$ cat src/rtl/reg_writeback.sv
// Register-file writeback arbiter: ALU results win by default, load results wait in a FIFO,
// and a starvation counter forces a DRAIN phase that stalls the ALU until the queue is empty.
module reg_writeback #(
  parameter int unsigned DEPTH      = 4,
  parameter int unsigned STARVE_LIM = 8
) (
  input  logic        clock,
  input  logic        reset,
  input  logic        alu_valid,
  input  logic [3:0]  alu_dsel,
  input  logic [31:0] alu_data,
  output logic        alu_stall,
  input  logic        ld_valid,
  output logic        ld_ready,
  input  logic [3:0]  ld_dsel,
  input  logic [31:0] ld_data,
  output logic        WE,
  output logic [3:0]  Dsel,
  output logic [31:0] DIN,
  output logic [15:0] pend_mask
);

  localparam int unsigned AW = (DEPTH > 1) ? $clog2(DEPTH) : 1;
  localparam int unsigned CW = AW + 1;
  localparam int unsigned SW = 4;
  localparam int unsigned DW = 32;
  localparam int unsigned TW = 8;

  typedef enum logic {NORMAL = 1'b0, DRAIN = 1'b1} state_t;

  state_t          state_q, state_d;
  logic [TW-1:0]   starve_q, starve_d;
  logic [CW-1:0]   count_q, count_d;
  logic [AW-1:0]   head_q, head_d, tail_q, tail_d;
  logic [DEPTH-1:0] vld_q, vld_d;
  logic [SW-1:0]   ent_dsel_q [DEPTH];
  logic [SW-1:0]   ent_dsel_d [DEPTH];
  logic [DW-1:0]   ent_data_q [DEPTH];
  logic [DW-1:0]   ent_data_d [DEPTH];
  logic            we_q, we_d;
  logic [SW-1:0]   dsel_q, dsel_d;
  logic [DW-1:0]   din_q, din_d;
  logic            stall_q, stall_d;
  logic            push, pop;

  // Acceptance depends only on registered state; a same-cycle pop gives no credit.
  assign ld_ready  = (state_q == NORMAL) && (count_q < CW'(DEPTH));
  assign alu_stall = stall_q;
  assign WE        = we_q;
  assign Dsel      = dsel_q;
  assign DIN       = din_q;

  always_comb begin
    pend_mask = '0;
    for (int i = 0; i < DEPTH; i++) begin
      if (vld_q[i]) pend_mask[ent_dsel_q[i]] = 1'b1;
    end
  end

  // Selection, queue update and starvation/state control.
  always_comb begin
    state_d    = state_q;
    starve_d   = starve_q;
    count_d    = count_q;
    head_d     = head_q;
    tail_d     = tail_q;
    vld_d      = vld_q;
    ent_dsel_d = ent_dsel_q;
    ent_data_d = ent_data_q;
    we_d       = 1'b0;
    dsel_d     = dsel_q;
    din_d      = din_q;
    pop        = 1'b0;
    push       = ld_valid && ld_ready;

    case (state_q)
      NORMAL: begin
        if (alu_valid) begin
          we_d   = 1'b1;
          dsel_d = alu_dsel;
          din_d  = alu_data;
          if (count_q != '0) begin
            starve_d = starve_q + TW'(1);
            if (starve_d == TW'(STARVE_LIM)) begin
              state_d  = DRAIN;
              starve_d = '0;
            end
          end else begin
            starve_d = '0;
          end
        end else begin
          starve_d = '0;
          pop      = (count_q != '0);
        end
      end
      DRAIN: begin
        pop = (count_q != '0);
        if (count_q <= CW'(1)) state_d = NORMAL;
      end
      default: state_d = NORMAL;
    endcase

    if (pop) begin
      we_d          = 1'b1;
      dsel_d        = ent_dsel_q[head_q];
      din_d         = ent_data_q[head_q];
      vld_d[head_q] = 1'b0;
      head_d        = head_q + AW'(1);
    end
    if (push) begin
      ent_dsel_d[tail_q] = ld_dsel;
      ent_data_d[tail_q] = ld_data;
      vld_d[tail_q]      = 1'b1;
      tail_d             = tail_q + AW'(1);
    end
    count_d = count_q + CW'(push) - CW'(pop);
    stall_d = (state_d == DRAIN);
  end

  always_ff @(posedge clock) begin
    if (reset) begin
      state_q  <= NORMAL;
      starve_q <= '0;
      count_q  <= '0;
      head_q   <= '0;
      tail_q   <= '0;
      vld_q    <= '0;
      we_q     <= 1'b0;
      dsel_q   <= '0;
      din_q    <= '0;
      stall_q  <= 1'b0;
    end else begin
      state_q  <= state_d;
      starve_q <= starve_d;
      count_q  <= count_d;
      head_q   <= head_d;
      tail_q   <= tail_d;
      vld_q    <= vld_d;
      we_q     <= we_d;
      dsel_q   <= dsel_d;
      din_q    <= din_d;
      stall_q  <= stall_d;
    end
  end

  // Payload storage needs no reset; validity is tracked by vld_q.
  always_ff @(posedge clock) begin
    ent_dsel_q <= ent_dsel_d;
    ent_data_q <= ent_data_d;
  end

endmodule

$ cat config.mk
export PLATFORM = ihp-sg13g2
export DESIGN_NAME = reg_writeback
export DESIGN_NICKNAME = d
export VERILOG_FILES = /design/src/rtl/reg_writeback.sv
export SDC_FILE = /design/constraint.sdc
export NUM_CORES = 1
export LEC_CHECK = 0
export BUFFER_PORTS_ARGS = -buffer_cell sg13g2_buf_2
export CORE_ASPECT_RATIO = 1.2
export CORE_UTILIZATION = 36
export DETAILED_ROUTE_END_ITERATION = 12
export GPL_ROUTABILITY_DRIVEN = 0
export PLACE_DENSITY = 0.54
export SYNTH_ARGS = -nofsm -noshare
export SYNTH_HDL_FRONTEND = slang
export SYNTH_SLANG_ARGS = --single-unit
$ cat constraint.sdc
create_clock -name clock -period 1 [get_ports clock]
set_input_delay 0.15 -clock clock [delete_from_list [all_inputs] [get_ports clock]]
set_output_delay 0.15 -clock clock [all_outputs]
set_load 0.02 [all_outputs]
$ cat ihp-sg13g2_excerpts/config.mk
# From ihp-sg13g2/config.mk (excerpt)
# The design's config.mk overrides what is set with ?=.
export DONT_USE_CELLS += \
sg13g2_lgcp_1 \
sg13g2_sighold \
sg13g2_slgcp_1 \
sg13g2_dfrbp_2
export MIN_ROUTING_LAYER    ?= Metal2
export MAX_ROUTING_LAYER    ?= Metal5
$ cat ihp-sg13g2_excerpts/tech.lef
# From ihp-sg13g2/lef/sg13g2_tech.lef (excerpt)
LAYER Metal1
  TYPE ROUTING ;
  DIRECTION HORIZONTAL ;
  PITCH 0.42 ;
  WIDTH 0.16 ;
END Metal1
LAYER Metal2
  TYPE ROUTING ;
  DIRECTION VERTICAL ;
  PITCH 0.48 ;
  WIDTH 0.20 ;
END Metal2
LAYER Metal3
  TYPE ROUTING ;
  DIRECTION HORIZONTAL ;
  PITCH 0.42 ;
  WIDTH 0.20 ;
END Metal3
LAYER Metal4
  TYPE ROUTING ;
  DIRECTION VERTICAL ;
  PITCH 0.48 ;
  WIDTH 0.20 ;
END Metal4
LAYER Metal5
  TYPE ROUTING ;
  DIRECTION HORIZONTAL ;
  PITCH 0.42 ;
  WIDTH 0.20 ;
END Metal5
# From ihp-sg13g2/lef/sg13g2_stdcell.lef (excerpt)
SITE CoreSite
  CLASS CORE ;
  SIZE 0.48 BY 3.78 ;
END CoreSite
$ cat ihp-sg13g2_excerpts/setRC.tcl
# From ihp-sg13g2/setRC.tcl (excerpt)
# Resistance in kohm and capacitance in pF, per um of wire. Final timing uses extracted values instead.
set_layer_rc -layer Metal2 -resistance 2.53519E-03 -capacitance 1.69121E-04
set_layer_rc -layer Metal3 -resistance 1.54329E-03 -capacitance 1.82832E-04
set_layer_rc -layer Metal4 -resistance 6.31424E-04 -capacitance 1.66454E-04
set_layer_rc -layer Metal5 -resistance 6.84051E-04 -capacitance 8.57431E-05
set_wire_rc -signal -resistance 2.07259E-03 -capacitance 1.73072E-04
set_wire_rc -clock -resistance 2.48603E-03 -capacitance 1.44812E-04
$ cat ihp-sg13g2_excerpts/cells.lib
/* Parts of the Liberty data used for synthesis and timing (excerpt, values as in the source). It
   holds, for a selection of cell families, the type with the most instances after synthesis of the
   first run. Some cells of the worst setup path after synthesis of the first run are included.
   Delay tables are given for some arcs of that path. Further tables are examples, with their first
   few index points only. Other cells, attributes and tables are omitted. */
/* ihp-sg13g2/lib/sg13g2_stdcell_typ_1p20V_25C.lib */
library (sg13g2_stdcell_typ_1p20V_25C) {
  delay_model : table_lookup;
  capacitive_load_unit (1,pf);
  leakage_power_unit : "1pW";
  time_unit : "1ns";
  voltage_unit : "1V";
  nom_temperature : 25;
  nom_voltage : 1.2;
  operating_conditions (sg13g2_stdcell_typ_1p20V_25C) {
    process : 1;
    temperature : 25;
    voltage : 1.2;
  }
  lu_table_template (TIMING_DELAY_7x7ds1) {
    variable_1 : input_net_transition;
    variable_2 : total_output_net_capacitance;
  }
  power_lut_template (passive_POWER_7x1ds1) {
    variable_1 : input_transition_time;
  }
  cell (sg13g2_a21oi_1) {
    area : 9.072;
    cell_leakage_power : 114.477;
    pin (Y) {
      direction : "output";
      function : "!((A1*A2)+B1)";
    }
    pin (A1) {
      direction : "input";
      capacitance : 0.00301392;
    }
    pin (A2) {
      direction : "input";
      capacitance : 0.00304949;
    }
    pin (B1) {
      direction : "input";
      capacitance : 0.00287829;
    }
  }
  cell (sg13g2_buf_8) {
    area : 23.5872;
    pin (X) {
      direction : "output";
      function : "A";
      timing () {
        related_pin : "A";
        timing_sense : positive_unate;
        timing_type : combinational;
        cell_rise (TIMING_DELAY_7x7ds1) {
          index_1 ("0.0186, 0.0966, 0.174, 0.3294, 0.6408, 1.263, 2.5074");
          index_2 ("0.001, 0.1872, 0.312, 0.5184, 0.864, 1.44, 2.4");
          values ( \
            "0.0558704, 0.128711, 0.172578, 0.244419, 0.365035, 0.565099, 0.898737", \
            "0.0936785, 0.167695, 0.211413, 0.283443, 0.403843, 0.604508, 0.938082", \
            "0.118276, 0.194256, 0.23788, 0.309986, 0.430223, 0.630608, 0.964049", \
            "0.153844, 0.234287, 0.277558, 0.348997, 0.468887, 0.668695, 1.00243", \
            "0.202884, 0.292883, 0.335451, 0.406911, 0.526009, 0.725633, 1.05896", \
            "0.269509, 0.377137, 0.419155, 0.489546, 0.608051, 0.806617, 1.13888", \
            "0.359444, 0.487487, 0.536873, 0.606497, 0.725066, 0.923544, 1.25452" \
          );
        }
      }
    }
    pin (A) {
      direction : "input";
      capacitance : 0.00856578;
    }
  }
  cell (sg13g2_dfrbpq_1) {
    area : 48.9888;
    cell_leakage_power : 510.516;
    pin (Q) {
      direction : "output";
      function : "IQ";
    }
    pin (CLK) {
      direction : "input";
      capacitance : 0.00276968;
      internal_power () {
        rise_power (passive_POWER_7x1ds1) {
          index_1 ("0.0186, 0.0966, 0.174");
          values ( \
            "0.0110468, 0.0106605, 0.0106869" \
          );
        }
      }
    }
    pin (D) {
      direction : "input";
      capacitance : 0.00141962;
    }
    pin (RESET_B) {
      direction : "input";
      capacitance : 0.00508666;
    }
    ff (IQ,IQN) {
      clear : "RESET_B'";
      clocked_on : "CLK";
      next_state : "D";
    }
  }
  cell (sg13g2_inv_1) {
    area : 5.4432;
    cell_leakage_power : 63.0032;
    pin (Y) {
      direction : "output";
      function : "!(A)";
    }
    pin (A) {
      direction : "input";
      capacitance : 0.00286745;
    }
  }
  cell (sg13g2_mux2_1) {
    area : 18.144;
    cell_leakage_power : 246.339;
    pin (X) {
      direction : "output";
      function : "(!S*A0)+(S*A1)";
    }
    pin (A0) {
      direction : "input";
      capacitance : 0.00278055;
    }
    pin (A1) {
      direction : "input";
      capacitance : 0.00288461;
    }
    pin (S) {
      direction : "input";
      capacitance : 0.00505031;
    }
  }
  cell (sg13g2_nand2_1) {
    area : 7.2576;
    cell_leakage_power : 81.2456;
    pin (Y) {
      direction : "output";
      function : "!(A*B)";
    }
    pin (A) {
      direction : "input";
      capacitance : 0.00288593;
    }
    pin (B) {
      direction : "input";
      capacitance : 0.00297812;
    }
  }
  cell (sg13g2_or2_1) {
    area : 9.072;
    pin (X) {
      direction : "output";
      function : "(A+B)";
      timing () {
        related_pin : "B";
        timing_sense : positive_unate;
        timing_type : combinational;
        cell_fall (TIMING_DELAY_7x7ds1) {
          index_1 ("0.0186, 0.0966, 0.174, 0.3294, 0.6408, 1.263, 2.5074");
          index_2 ("0.001, 0.0234, 0.039, 0.0648, 0.108, 0.18, 0.3");
          values ( \
            "0.0860163, 0.150795, 0.186651, 0.244755, 0.340859, 0.500857, 0.767174", \
            "0.117977, 0.183621, 0.219802, 0.277703, 0.373874, 0.533891, 0.800031", \
            "0.140645, 0.207804, 0.244218, 0.302437, 0.398807, 0.558768, 0.825166", \
            "0.173712, 0.24389, 0.280525, 0.338969, 0.435678, 0.595908, 0.862273", \
            "0.219241, 0.296161, 0.333912, 0.39195, 0.488291, 0.648049, 0.914875", \
            "0.278542, 0.368128, 0.406942, 0.465618, 0.561354, 0.720658, 0.987016", \
            "0.355177, 0.464747, 0.507278, 0.568846, 0.667107, 0.827075, 1.09223" \
          );
        }
      }
    }
    pin (A) {
      direction : "input";
      capacitance : 0.00246875;
    }
    pin (B) {
      direction : "input";
      capacitance : 0.00229712;
    }
  }
}
* Word-level counts from Yosys, hierarchy flattened
Cells that the tools add are included.
W data, S select, Z words.
** Word-level totals
- Register bits after elaboration :: 201
- Input bits :: 76
- Output and inout port bits :: 55
- Logic and storage cells :: 111
** Operators by class
- Add/sub/neg operators :: 5
- Order comparisons :: 17
- Equality and inequality tests :: 2
- Multiplexer cells :: 49
- Bitwise operators :: 9
- Reduce and logical (&&, ||, !) cells :: 12
** Operator list (count)
- $mux W32 :: 6
- $bwmux W128 :: 1
- $bmux W32 S2 :: 1
- $demux W32 S2 :: 1
- $mux W16 :: 4
- $or A16 B16 Y16 :: 3
- $mux W4 :: 8
- $mux W8 :: 3
- $lt A4 B5 Y1 const B :: 4
- $bwmux W16 :: 1
- $demux W1 S4 :: 4
- $ge A4 B1 Y1 const B :: 4
- $mux W1 :: 14
- $logic_and A1 B1 Y1 :: 9
- $add A8 B1 Y8 const B :: 1
- $bmux W4 S2 :: 1
- $demux W4 S2 :: 1
- $eq A8 B4 Y1 const B :: 1
- $ge A3 B3 Y1 const B :: 2
- $lt A2 B3 Y1 const B :: 2
- $not A2 Y3 :: 2
- $add A2 B1 Y2 const B :: 2
- $and A4 B4 Y4 :: 1
- $demux W1 S2 :: 2
- 14 further kinds :: 16

* Logic depth before layout (Yosys ltp)
Gate-level depths: netlist of the first run.
- Depth in word-level cells :: 11
- Gate-level depth with buffers :: 9
- Mapped depth without buffers :: 4

* Least setup slack after synthesis of the first run
No wires, ideal clock.
- Path type :: register -> register
- Start point :: reg, netlist name alu_stall
- End point :: reg ent_data_q[73] (netlist bit)
- Library setup time :: 0.118 ns
- Arrival :: 1.045 ns
- Required time :: 0.882 ns
- Setup slack :: -0.163 ns
- Stages on the path, launching flop included :: 10
- Path buffers :: 5
- Clock period less this slack :: 1.163 ns
- Cells stage by stage :: dfrbpq_1 buf_8 nor2_2 buf_8 nand3_1 or2_1 buf_4 buf_16 buf_16 mux2_1
** RTL lines
- end signal, assigned :: RTL line 149 : ent_data_q <= ent_data_d;
- end, declared :: RTL line 38 : logic [DW-1:0] ent_data_q [DEPTH];

* Worst setup path after layout of the first run
- Start point :: reg vld_q[0]
- End point :: out pend_mask[8]
** On the way
- Cells in the longest elaborated chain, start to end :: 7
** RTL lines
- start, declared :: RTL line 35 : logic [DEPTH-1:0] vld_q, vld_d;
- start signal, assigned :: RTL line 138 : vld_q <= vld_d;
- $mux W16 (*) :: RTL line 56 : if (vld_q[i]) pend_mask[ent_dsel_q[i]] = 1'b1;
- $or A16 B16 Y16 (no line)
- $mux W16 (*) :: RTL line 56
- $or A16 B16 Y16 (no line)
- $mux W16 (*) :: RTL line 56
- $or A16 B16 Y16 (no line)
- $mux W16 (*) :: RTL line 56
- end, declared :: RTL line 20 : output logic [15:0] pend_mask
Mark *: on every way between the ends. The rest lies on a longest branch, timed or not.

* Cells and area after synthesis of the first run, for the excerpt's cell types
** Instances and area
- dfrbpq_1 :: count 201, area of all instances 9846.7 sq um
- mux2_1 :: count 146, area of all instances 2649.0 sq um
- nand2_1 :: count 64, area of all instances 464.5 sq um
- a21oi_1 :: count 49, area of all instances 444.5 sq um
- inv_1 :: count 41, area of all instances 223.2 sq um
- buf_8 :: count 6, area of all instances 141.5 sq um
- or2_1 :: count 2, area of all instances 18.1 sq um
- other types (28) :: count 278, area of all instances 3961.3 sq um
- total :: count 787, area of all instances 17748.9 sq um

* Cell delays on the worst setup path before layout of the first run
No wires, ideal clock.
** Start of the path
- Path type :: register -> register
- Clock arrival at the launching flip-flop :: 0.0000 ns
** Arcs
- dfrbpq_1 :: timing arc CLK -> Q, edges rise -> fall, slew at the input 0.0000 ns, load 0.0284 pF, cell delay 0.2112 ns, output arrival 0.2112 ns
- buf_8 :: timing arc A -> X, edges fall -> fall, slew at the input 0.0936 ns, load 0.0341 pF, cell delay 0.1106 ns, output arrival 0.3219 ns
- nor2_2 :: timing arc A -> Y, edges fall -> rise, slew at the input 0.0306 ns, load 0.0087 pF, cell delay 0.0664 ns, output arrival 0.3883 ns
- buf_8 :: timing arc A -> X, edges rise -> rise, slew at the input 0.0559 ns, load 0.0444 pF, cell delay 0.0911 ns, output arrival 0.4793 ns
- nand3_1 :: timing arc C -> Y, edges rise -> fall, slew at the input 0.0369 ns, load 0.0051 pF, cell delay 0.0882 ns, output arrival 0.5675 ns
- or2_1 :: timing arc B -> X, edges fall -> fall, slew at the input 0.0760 ns, load 0.0036 pF, cell delay 0.1170 ns, output arrival 0.6845 ns
- buf_4 :: timing arc A -> X, edges fall -> fall, slew at the input 0.0306 ns, load 0.0203 pF, cell delay 0.0816 ns, output arrival 0.7661 ns
- buf_16 :: timing arc A -> X, edges fall -> fall, slew at the input 0.0308 ns, load 0.0736 pF, cell delay 0.0819 ns, output arrival 0.8480 ns
- buf_16 :: timing arc A -> X, edges fall -> fall, slew at the input 0.0300 ns, load 0.0500 pF, cell delay 0.0773 ns, output arrival 0.9252 ns
- mux2_1 :: timing arc S -> X, edges fall -> rise, slew at the input 0.0256 ns, load 0.0014 pF, cell delay 0.1198 ns, output arrival 1.0451 ns
** End of the path
- Arrival :: 1.0451 ns
- Required time :: 0.8822 ns
- Setup slack :: -0.1629 ns

==> summary.txt, run 1 <==
status: finished with violations
violated checks: setup timing
Max FO, Critical Path: 4
all-layer global routing usage: 7.061%
pins over their fanout limit: 0
first-pass GRT wire length: 54420 um
Static Leak: 1.670 uW
Syn Area/Cell: 22.55 um^2
max frequency: 852.6 MHz
register area share after synthesis: 55.48%
crit path cell chain: nor2b_2 > nor2b_2 > a22oi_1 > nand2_1 > buf_2
cell family with most CP delay: simple AND/OR/NAND/NOR gates
root buf cell: buf_8
required time of the worst setup path: 850 ps
Starting Density: 36.88%
clk_skew: 8.067 ps
Die Span X: 237.7 um
Comb pwr share: 15.1%
sw power: 4666 uW
DRC viols: 0
fin cells: 1237
via count: 6940
Hold Crit Class: input pin to flip-flop
sequential power share: 57.1%
core area: 0.04812 mm^2
most frequent CP cell: nor2b_2
DP Area: 0.02120 mm^2
cell area after layout: 0.02477 mm^2
Layout Area Growth over Synthesis: 39.55%
number of buffers created by CTS: 31
Clk pwr share: 27.7%
Antenna Nets Post-Route: 0
yosys warns: 1
Slew @ Worst Pin: 166.4 ps
diode count: 0
initial antenna violation count: 0
H-tree depth: 2
Internal: 20470 uW
final hold vios: 0
Final nets: 1311
row count: 63
Setup WS post-layout: -172.9 ps
Mapped Cells: 787
wire length on Metal4: 356 um
RSZ-0062 raised after global routing: true
CP arrival: 1020 ps
Max Cap Viol: 0
Avg Vias per Cell: 5.610
Tap Count: 0
VDD IR max: 20820 uV
Worst Setup End Kind: primary output
Detailed Place HPWL: 27080 um
die area: 0.06614 mm^2
Register Area: 0.009885 mm^2
clk buf depth: 3
cell count after placement: 1164
Clk Latency, worst-skew pair: 310 ps
Max Slew Vio Count: 0
fin crit period: 1173 ps
TritonCTS clock tree: done
# fillers: 2613
Place WS: -164.9 ps
remaining global-route overflow: 0
CP Buf/Inv Count: 1
detailed-route wire length per cell: 28.98 um
#FFs+latches synth: 201
area of the multi-input gates: 0.007158 mm^2
Die Y: 278.2 um
Metal2 WL: 19260 um
setup violators final: 177
sw frac: 18.56%
Metal3 WL: 16240 um
Final Cycle Share: 117.3%
Crit-path slowest cell: dfrbpq_2
vias in the first global route: 7552
crit path launch type: flip-flop
# port buffers: 130
layout cell share with drive strength beyond 1: 30.56%
power per cell area: 1015 mW/mm^2
Clock Sinks: 201
num ports: 131
CTS clk-pin slew, worst paths: 30 ps
top_reg_cell synth: dfrbpq_1
WL final: 35850 um
Max stage delay on crit path: 200 ps
critical path class: flip-flop to primary output
Min Hold Slack: 25.70 ps
relative slew slack: 93.36%
largest net degree at the start of global routing: 9
Starting DRT DRC Count: 331
Yosys cell types: 35
synthesized area: 0.01775 mm^2
Detailed Routing Iterations Pass 1: 4
[routing by layer]
metal | vias up | track usage (%) | part of all wire (%)
Metal2 | 3111 | 17.12 | 54
Metal1 | 3747 | - | -
Metal3 | 82 | 11.69 | 45
Metal4 | 0 | 0 | 0.99
Metal5 | - | 0 | 0
[Yosys cell counts, drive strengths merged, types with 2 or more instances]
cell	number	area share, %
dfrbpq	201	55
mux2	146	15
buf	73	4.8
nand2	64	2.6
a21oi	49	2.5
inv	41	1.3
a221oi	36	2.9
a22oi	36	2.2
mux4	34	7.3
nor2	24	1.0
nor2b	17	0.89
nand3	11	0.56
and2	8	0.41
o21ai	8	0.41
a21o	5	0.36
and3	4	0.29
nand4	4	0.25
nor3	4	0.25
xor2	4	0.33
and4	3	0.25
nand2b	3	0.15
or3	3	0.21
xnor2	3	0.25
or2	2	0.10
[final cells by class]
type | count | share of cell area [%]
sequential | 201 | 39.91
multi-input combinational | 471 | 28.90
timing repair buffer | 288 | 18.59
tie | 201 | 5.889
clock buffer | 34 | 5.787
inverter | 41 | 0.9083
clock inverter | 1 | 0.02197
[logic make-up (layout without fill, tap and decap cells)]
group / after synthesis / in the layout / synth area share [%]
flip-flops: 201 / 201 / 55.48
multiplexers: 180 / 180 / 22.22
AND/OR/NAND/NOR: 150 / 150 / 7.186
AO/OA/AOI/OAI: 134 / 134 / 8.416
buffers and inverters: 114 / 364 / 6.082
XOR/XNOR: 7 / 7 / 0.5725
other: 1 / 201 / 0.04089
[tightest hold or removal path: stages]
cell and delay [ps]:
buf_2 60, inv_1 30, a221oi_1 60
[placed cells by master, fill, tap and decap left out, types with 9 or more instances in the layout]
cell type,n
tiehi,201
dfrbpq_1,180
mux2_1,146
buf_2,143
buf_16,64
buf_8,59
buf_1,51
nand2_1,44
inv_1,41
a22oi_1,36
a221oi_1,36
mux4_1,34
a21oi_2,27
a21oi_1,22
dfrbpq_2,21
nand2_2,20
nor2b_2,16
nor2_1,15
nand3_1,11
nor2_2,9
[final timing paths]
kind	to	start	slack (ps)	cells after the start
worst min register to register	ent_data_q[100]	ent_data_q[100]	310	1
worst min-delay path	DIN[10]	alu_data[10]	30	3
worst max register to register	ent_data_q[103]	count_q[2]	-140	7
worst max-delay path	pend_mask[8]	vld_q[0]	-170	5
[metrics by stage]
step,TNS [ps],power (uW),utilization [%]
2_1_floorplan,-7970,16490,-
3_3_place_gp,-4306,17640,44.04
3_5_place_dp,-7194,17690,44.05
4_1_cts,-5287,25010,49.28
5_1_grt,-27750,26040,51.47
6_report,-16570,25140,51.47
[registers in the layout (all words and copies together), names as in the netlist]
| name | cells |
|---|---|
| alu_stall | 1 |
| WE | 1 |
| head_q | 2 |
| vld_q | 4 |
| Dsel | 4 |
| ent_data_q | 128 |
| ent_dsel_q | 16 |
| DIN | 32 |
| tail_q | 2 |
| starve_q | 8 |
| count_q | 3 |
[timing repair]
| action | 4_1_cts | 5_1_grt |
|---|---|---|
| resized for setup | 119 | 113 |
| setup buffers | 24 | 19 |
| endpoints found under the hold margin | 2 | 0 |
| pin swaps | 23 | 66 |
| hold buffers | 2 | 0 |
| endpoints found under the setup margin | 192 | 208 |
| cloned | 0 | 0 |
[power by group through the flow]
stage / Sequential (uW) / Clock [uW] / Combinational [uW]
after floorplan: 14100 / 0 / 2380
after global placement: 14400 / 0 / 3260
after detailed placement: 14400 / 0 / 3290
after CTS: 14400 / 7060 / 3560
after global routing: 14600 / 7360 / 4110
final: 14400 / 6970 / 3810
(Power assumes the default switching activity.)
==> run 2: changes to the inputs <==
- CTS_BUF_LIST: unset -> sg13g2_buf_16
==> summary.txt, run 2 (synthesis gave the netlist of run 1 again) <==
total negative slack: -8373 ps
row count: 63
Metal3 WL: 16180 um
RSZ-0062 raised after global routing: true
Antenna Nets Post-Route: 0
Top Metal Used: Metal5
layout cell share with drive strength beyond 1: 29.52%
H-tree depth: 2
diode count: 0
remaining global-route overflow: 0
clk_skew: 4.960 ps
Place WS: -164.9 ps
Worst Setup End Kind: primary output
CP arrival: 970 ps
Slew @ Worst Pin: 170.1 ps
Die Y: 278.2 um
Clk Latency, worst-skew pair: 250 ps
die area: 0.06614 mm^2
wire length on Metal4: 311 um
number of buffers created by CTS: 31
Avg Vias per Cell: 5.604
Clk pwr share: 28.9%
DRC viols: 0
cell area after layout: 0.02460 mm^2
relative slew slack: 93.22%
CTS clk-pin slew, worst paths: 30 ps
sw frac: 18.41%
# port buffers: 130
Crit-path slowest cell: dfrbpq_2
num ports: 131
max reg flops: 128
Hold Crit Class: input pin to flip-flop
Max FO, Critical Path: 4
Final nets: 1314
Max stage delay on crit path: 200 ps
commonest non-fill, non-tap cell in the layout: tiehi
Setup WS post-layout: -116.9 ps
Register Area: 0.009883 mm^2
crit path cell chain: nor2b_2 > nor2b_2 > a22oi_1 > nand2_1 > buf_2
clk buf depth: 3
crit path launch type: flip-flop
Min Hold Slack: 81.27 ps
Layout Area Growth over Synthesis: 38.57%
power per cell area: 1041 mW/mm^2
TritonCTS clock tree: done
# fillers: 2623
DP Area: 0.02120 mm^2
max frequency: 895.3 MHz
WL final: 35800 um
Starting Density: 36.88%
CP Buf/Inv Count: 1
detailed-route wire length per cell: 28.87 um
initial antenna violation count: 0
Clock Sinks: 201
violated checks: setup timing
most frequent CP cell: nor2b_2
Tap Count: 0
final hold vios: 0
Detailed Routing Iterations Pass 1: 4
Comb pwr share: 15.0%
Biggest register: ent_data_q
status: finished with violations
Max Cap Viol: 0
fin crit period: 1117 ps
pins over their fanout limit: 0
vias in the first global route: 7543
Metal2 WL: 19310 um
Final Cycle Share: 111.7%
first-pass GRT wire length: 54220 um
Starting DRT DRC Count: 377
root buf cell: buf_16
most frequent cells in the layout: 201 x tiehi, 181 x dfrbpq_1, 148 x buf_2
critical path class: flip-flop to primary output
Max Slew Vio Count: 0
Detailed Place HPWL: 27080 um
sw power: 4714 uW
all-layer global routing usage: 7.028%
sequential power share: 56.1%
largest net degree at the start of global routing: 9
Static Leak: 1.676 uW
area of the multi-input gates: 0.007082 mm^2
via count: 6949
Internal: 20890 uW
Finished Core Util: 51.11%
cell family with most CP delay: simple AND/OR/NAND/NOR gates
required time of the worst setup path: 850 ps
Die Span X: 237.7 um
core area: 0.04812 mm^2
VDD IR max: 14250 uV
setup violators final: 164
## run 2: power groups by stage
stage	sequential (uW)	clock (uW)	combinational, uW
after global routing	14600	7800	4150
after floorplan	14100	0	2380
after detailed placement	14400	0	3290
after CTS	14400	7500	3560
after global placement	14400	0	3260
final	14400	7410	3840
## run 2: per-stage QoR
step                      power [uW]  cells
after CTS                      25440   1227
after global routing           26500   1240
after detailed placement       17690   1164
after global placement         17640   1163
final                          25600   1240
after floorplan                16490    987
## run 2: area by class of cell
type,instances,share of cell area (%)
Clock inverter,1,0.02213
Multi-Input combinational cell,471,28.79
Inverter,41,0.9147
Clock buffer,34,6.270
Tie cell,201,5.931
Sequential cell,201,40.18
Timing Repair Buffer,291,17.89
## run 2: worst paths after layout
check / start / end / slack [ps] / depth (start not counted)
worst max register to register: count_q[2] / ent_data_q[37] / -90 / 7
worst min register to register: ent_data_q[100] / ent_data_q[100] / 310 / 1
worst max-delay path: vld_q[0] / pend_mask[8] / -120 / 5
worst min-delay path: alu_data[14] / DIN[14] / 80 / 3
## run 2: what timing repair did
item / CTS / global route
hold buffers: 0 / 0
setup buffers: 29 / 18
endpoints found under the setup margin: 193 / 208
gates cloned: 0 / 0
resized for setup: 117 / 86
pin swaps: 27 / 41
## run 2: layer usage
metal | GRT usage [%] | vias up
Metal3 | 11.65 | 90
Metal5 | 0 | -
Metal4 | 0 | 4
Metal2 | 17.03 | 3106
Metal1 | - | 3749
## run 2: worst reg2reg max path: cells and delay by family (launching register included)
family / cells / stage delay (ps)
buffers and inverters: 4 / 410
AND/OR/NAND/NOR: 2 / 230
flip-flops: 1 / 200
multiplexers: 1 / 140
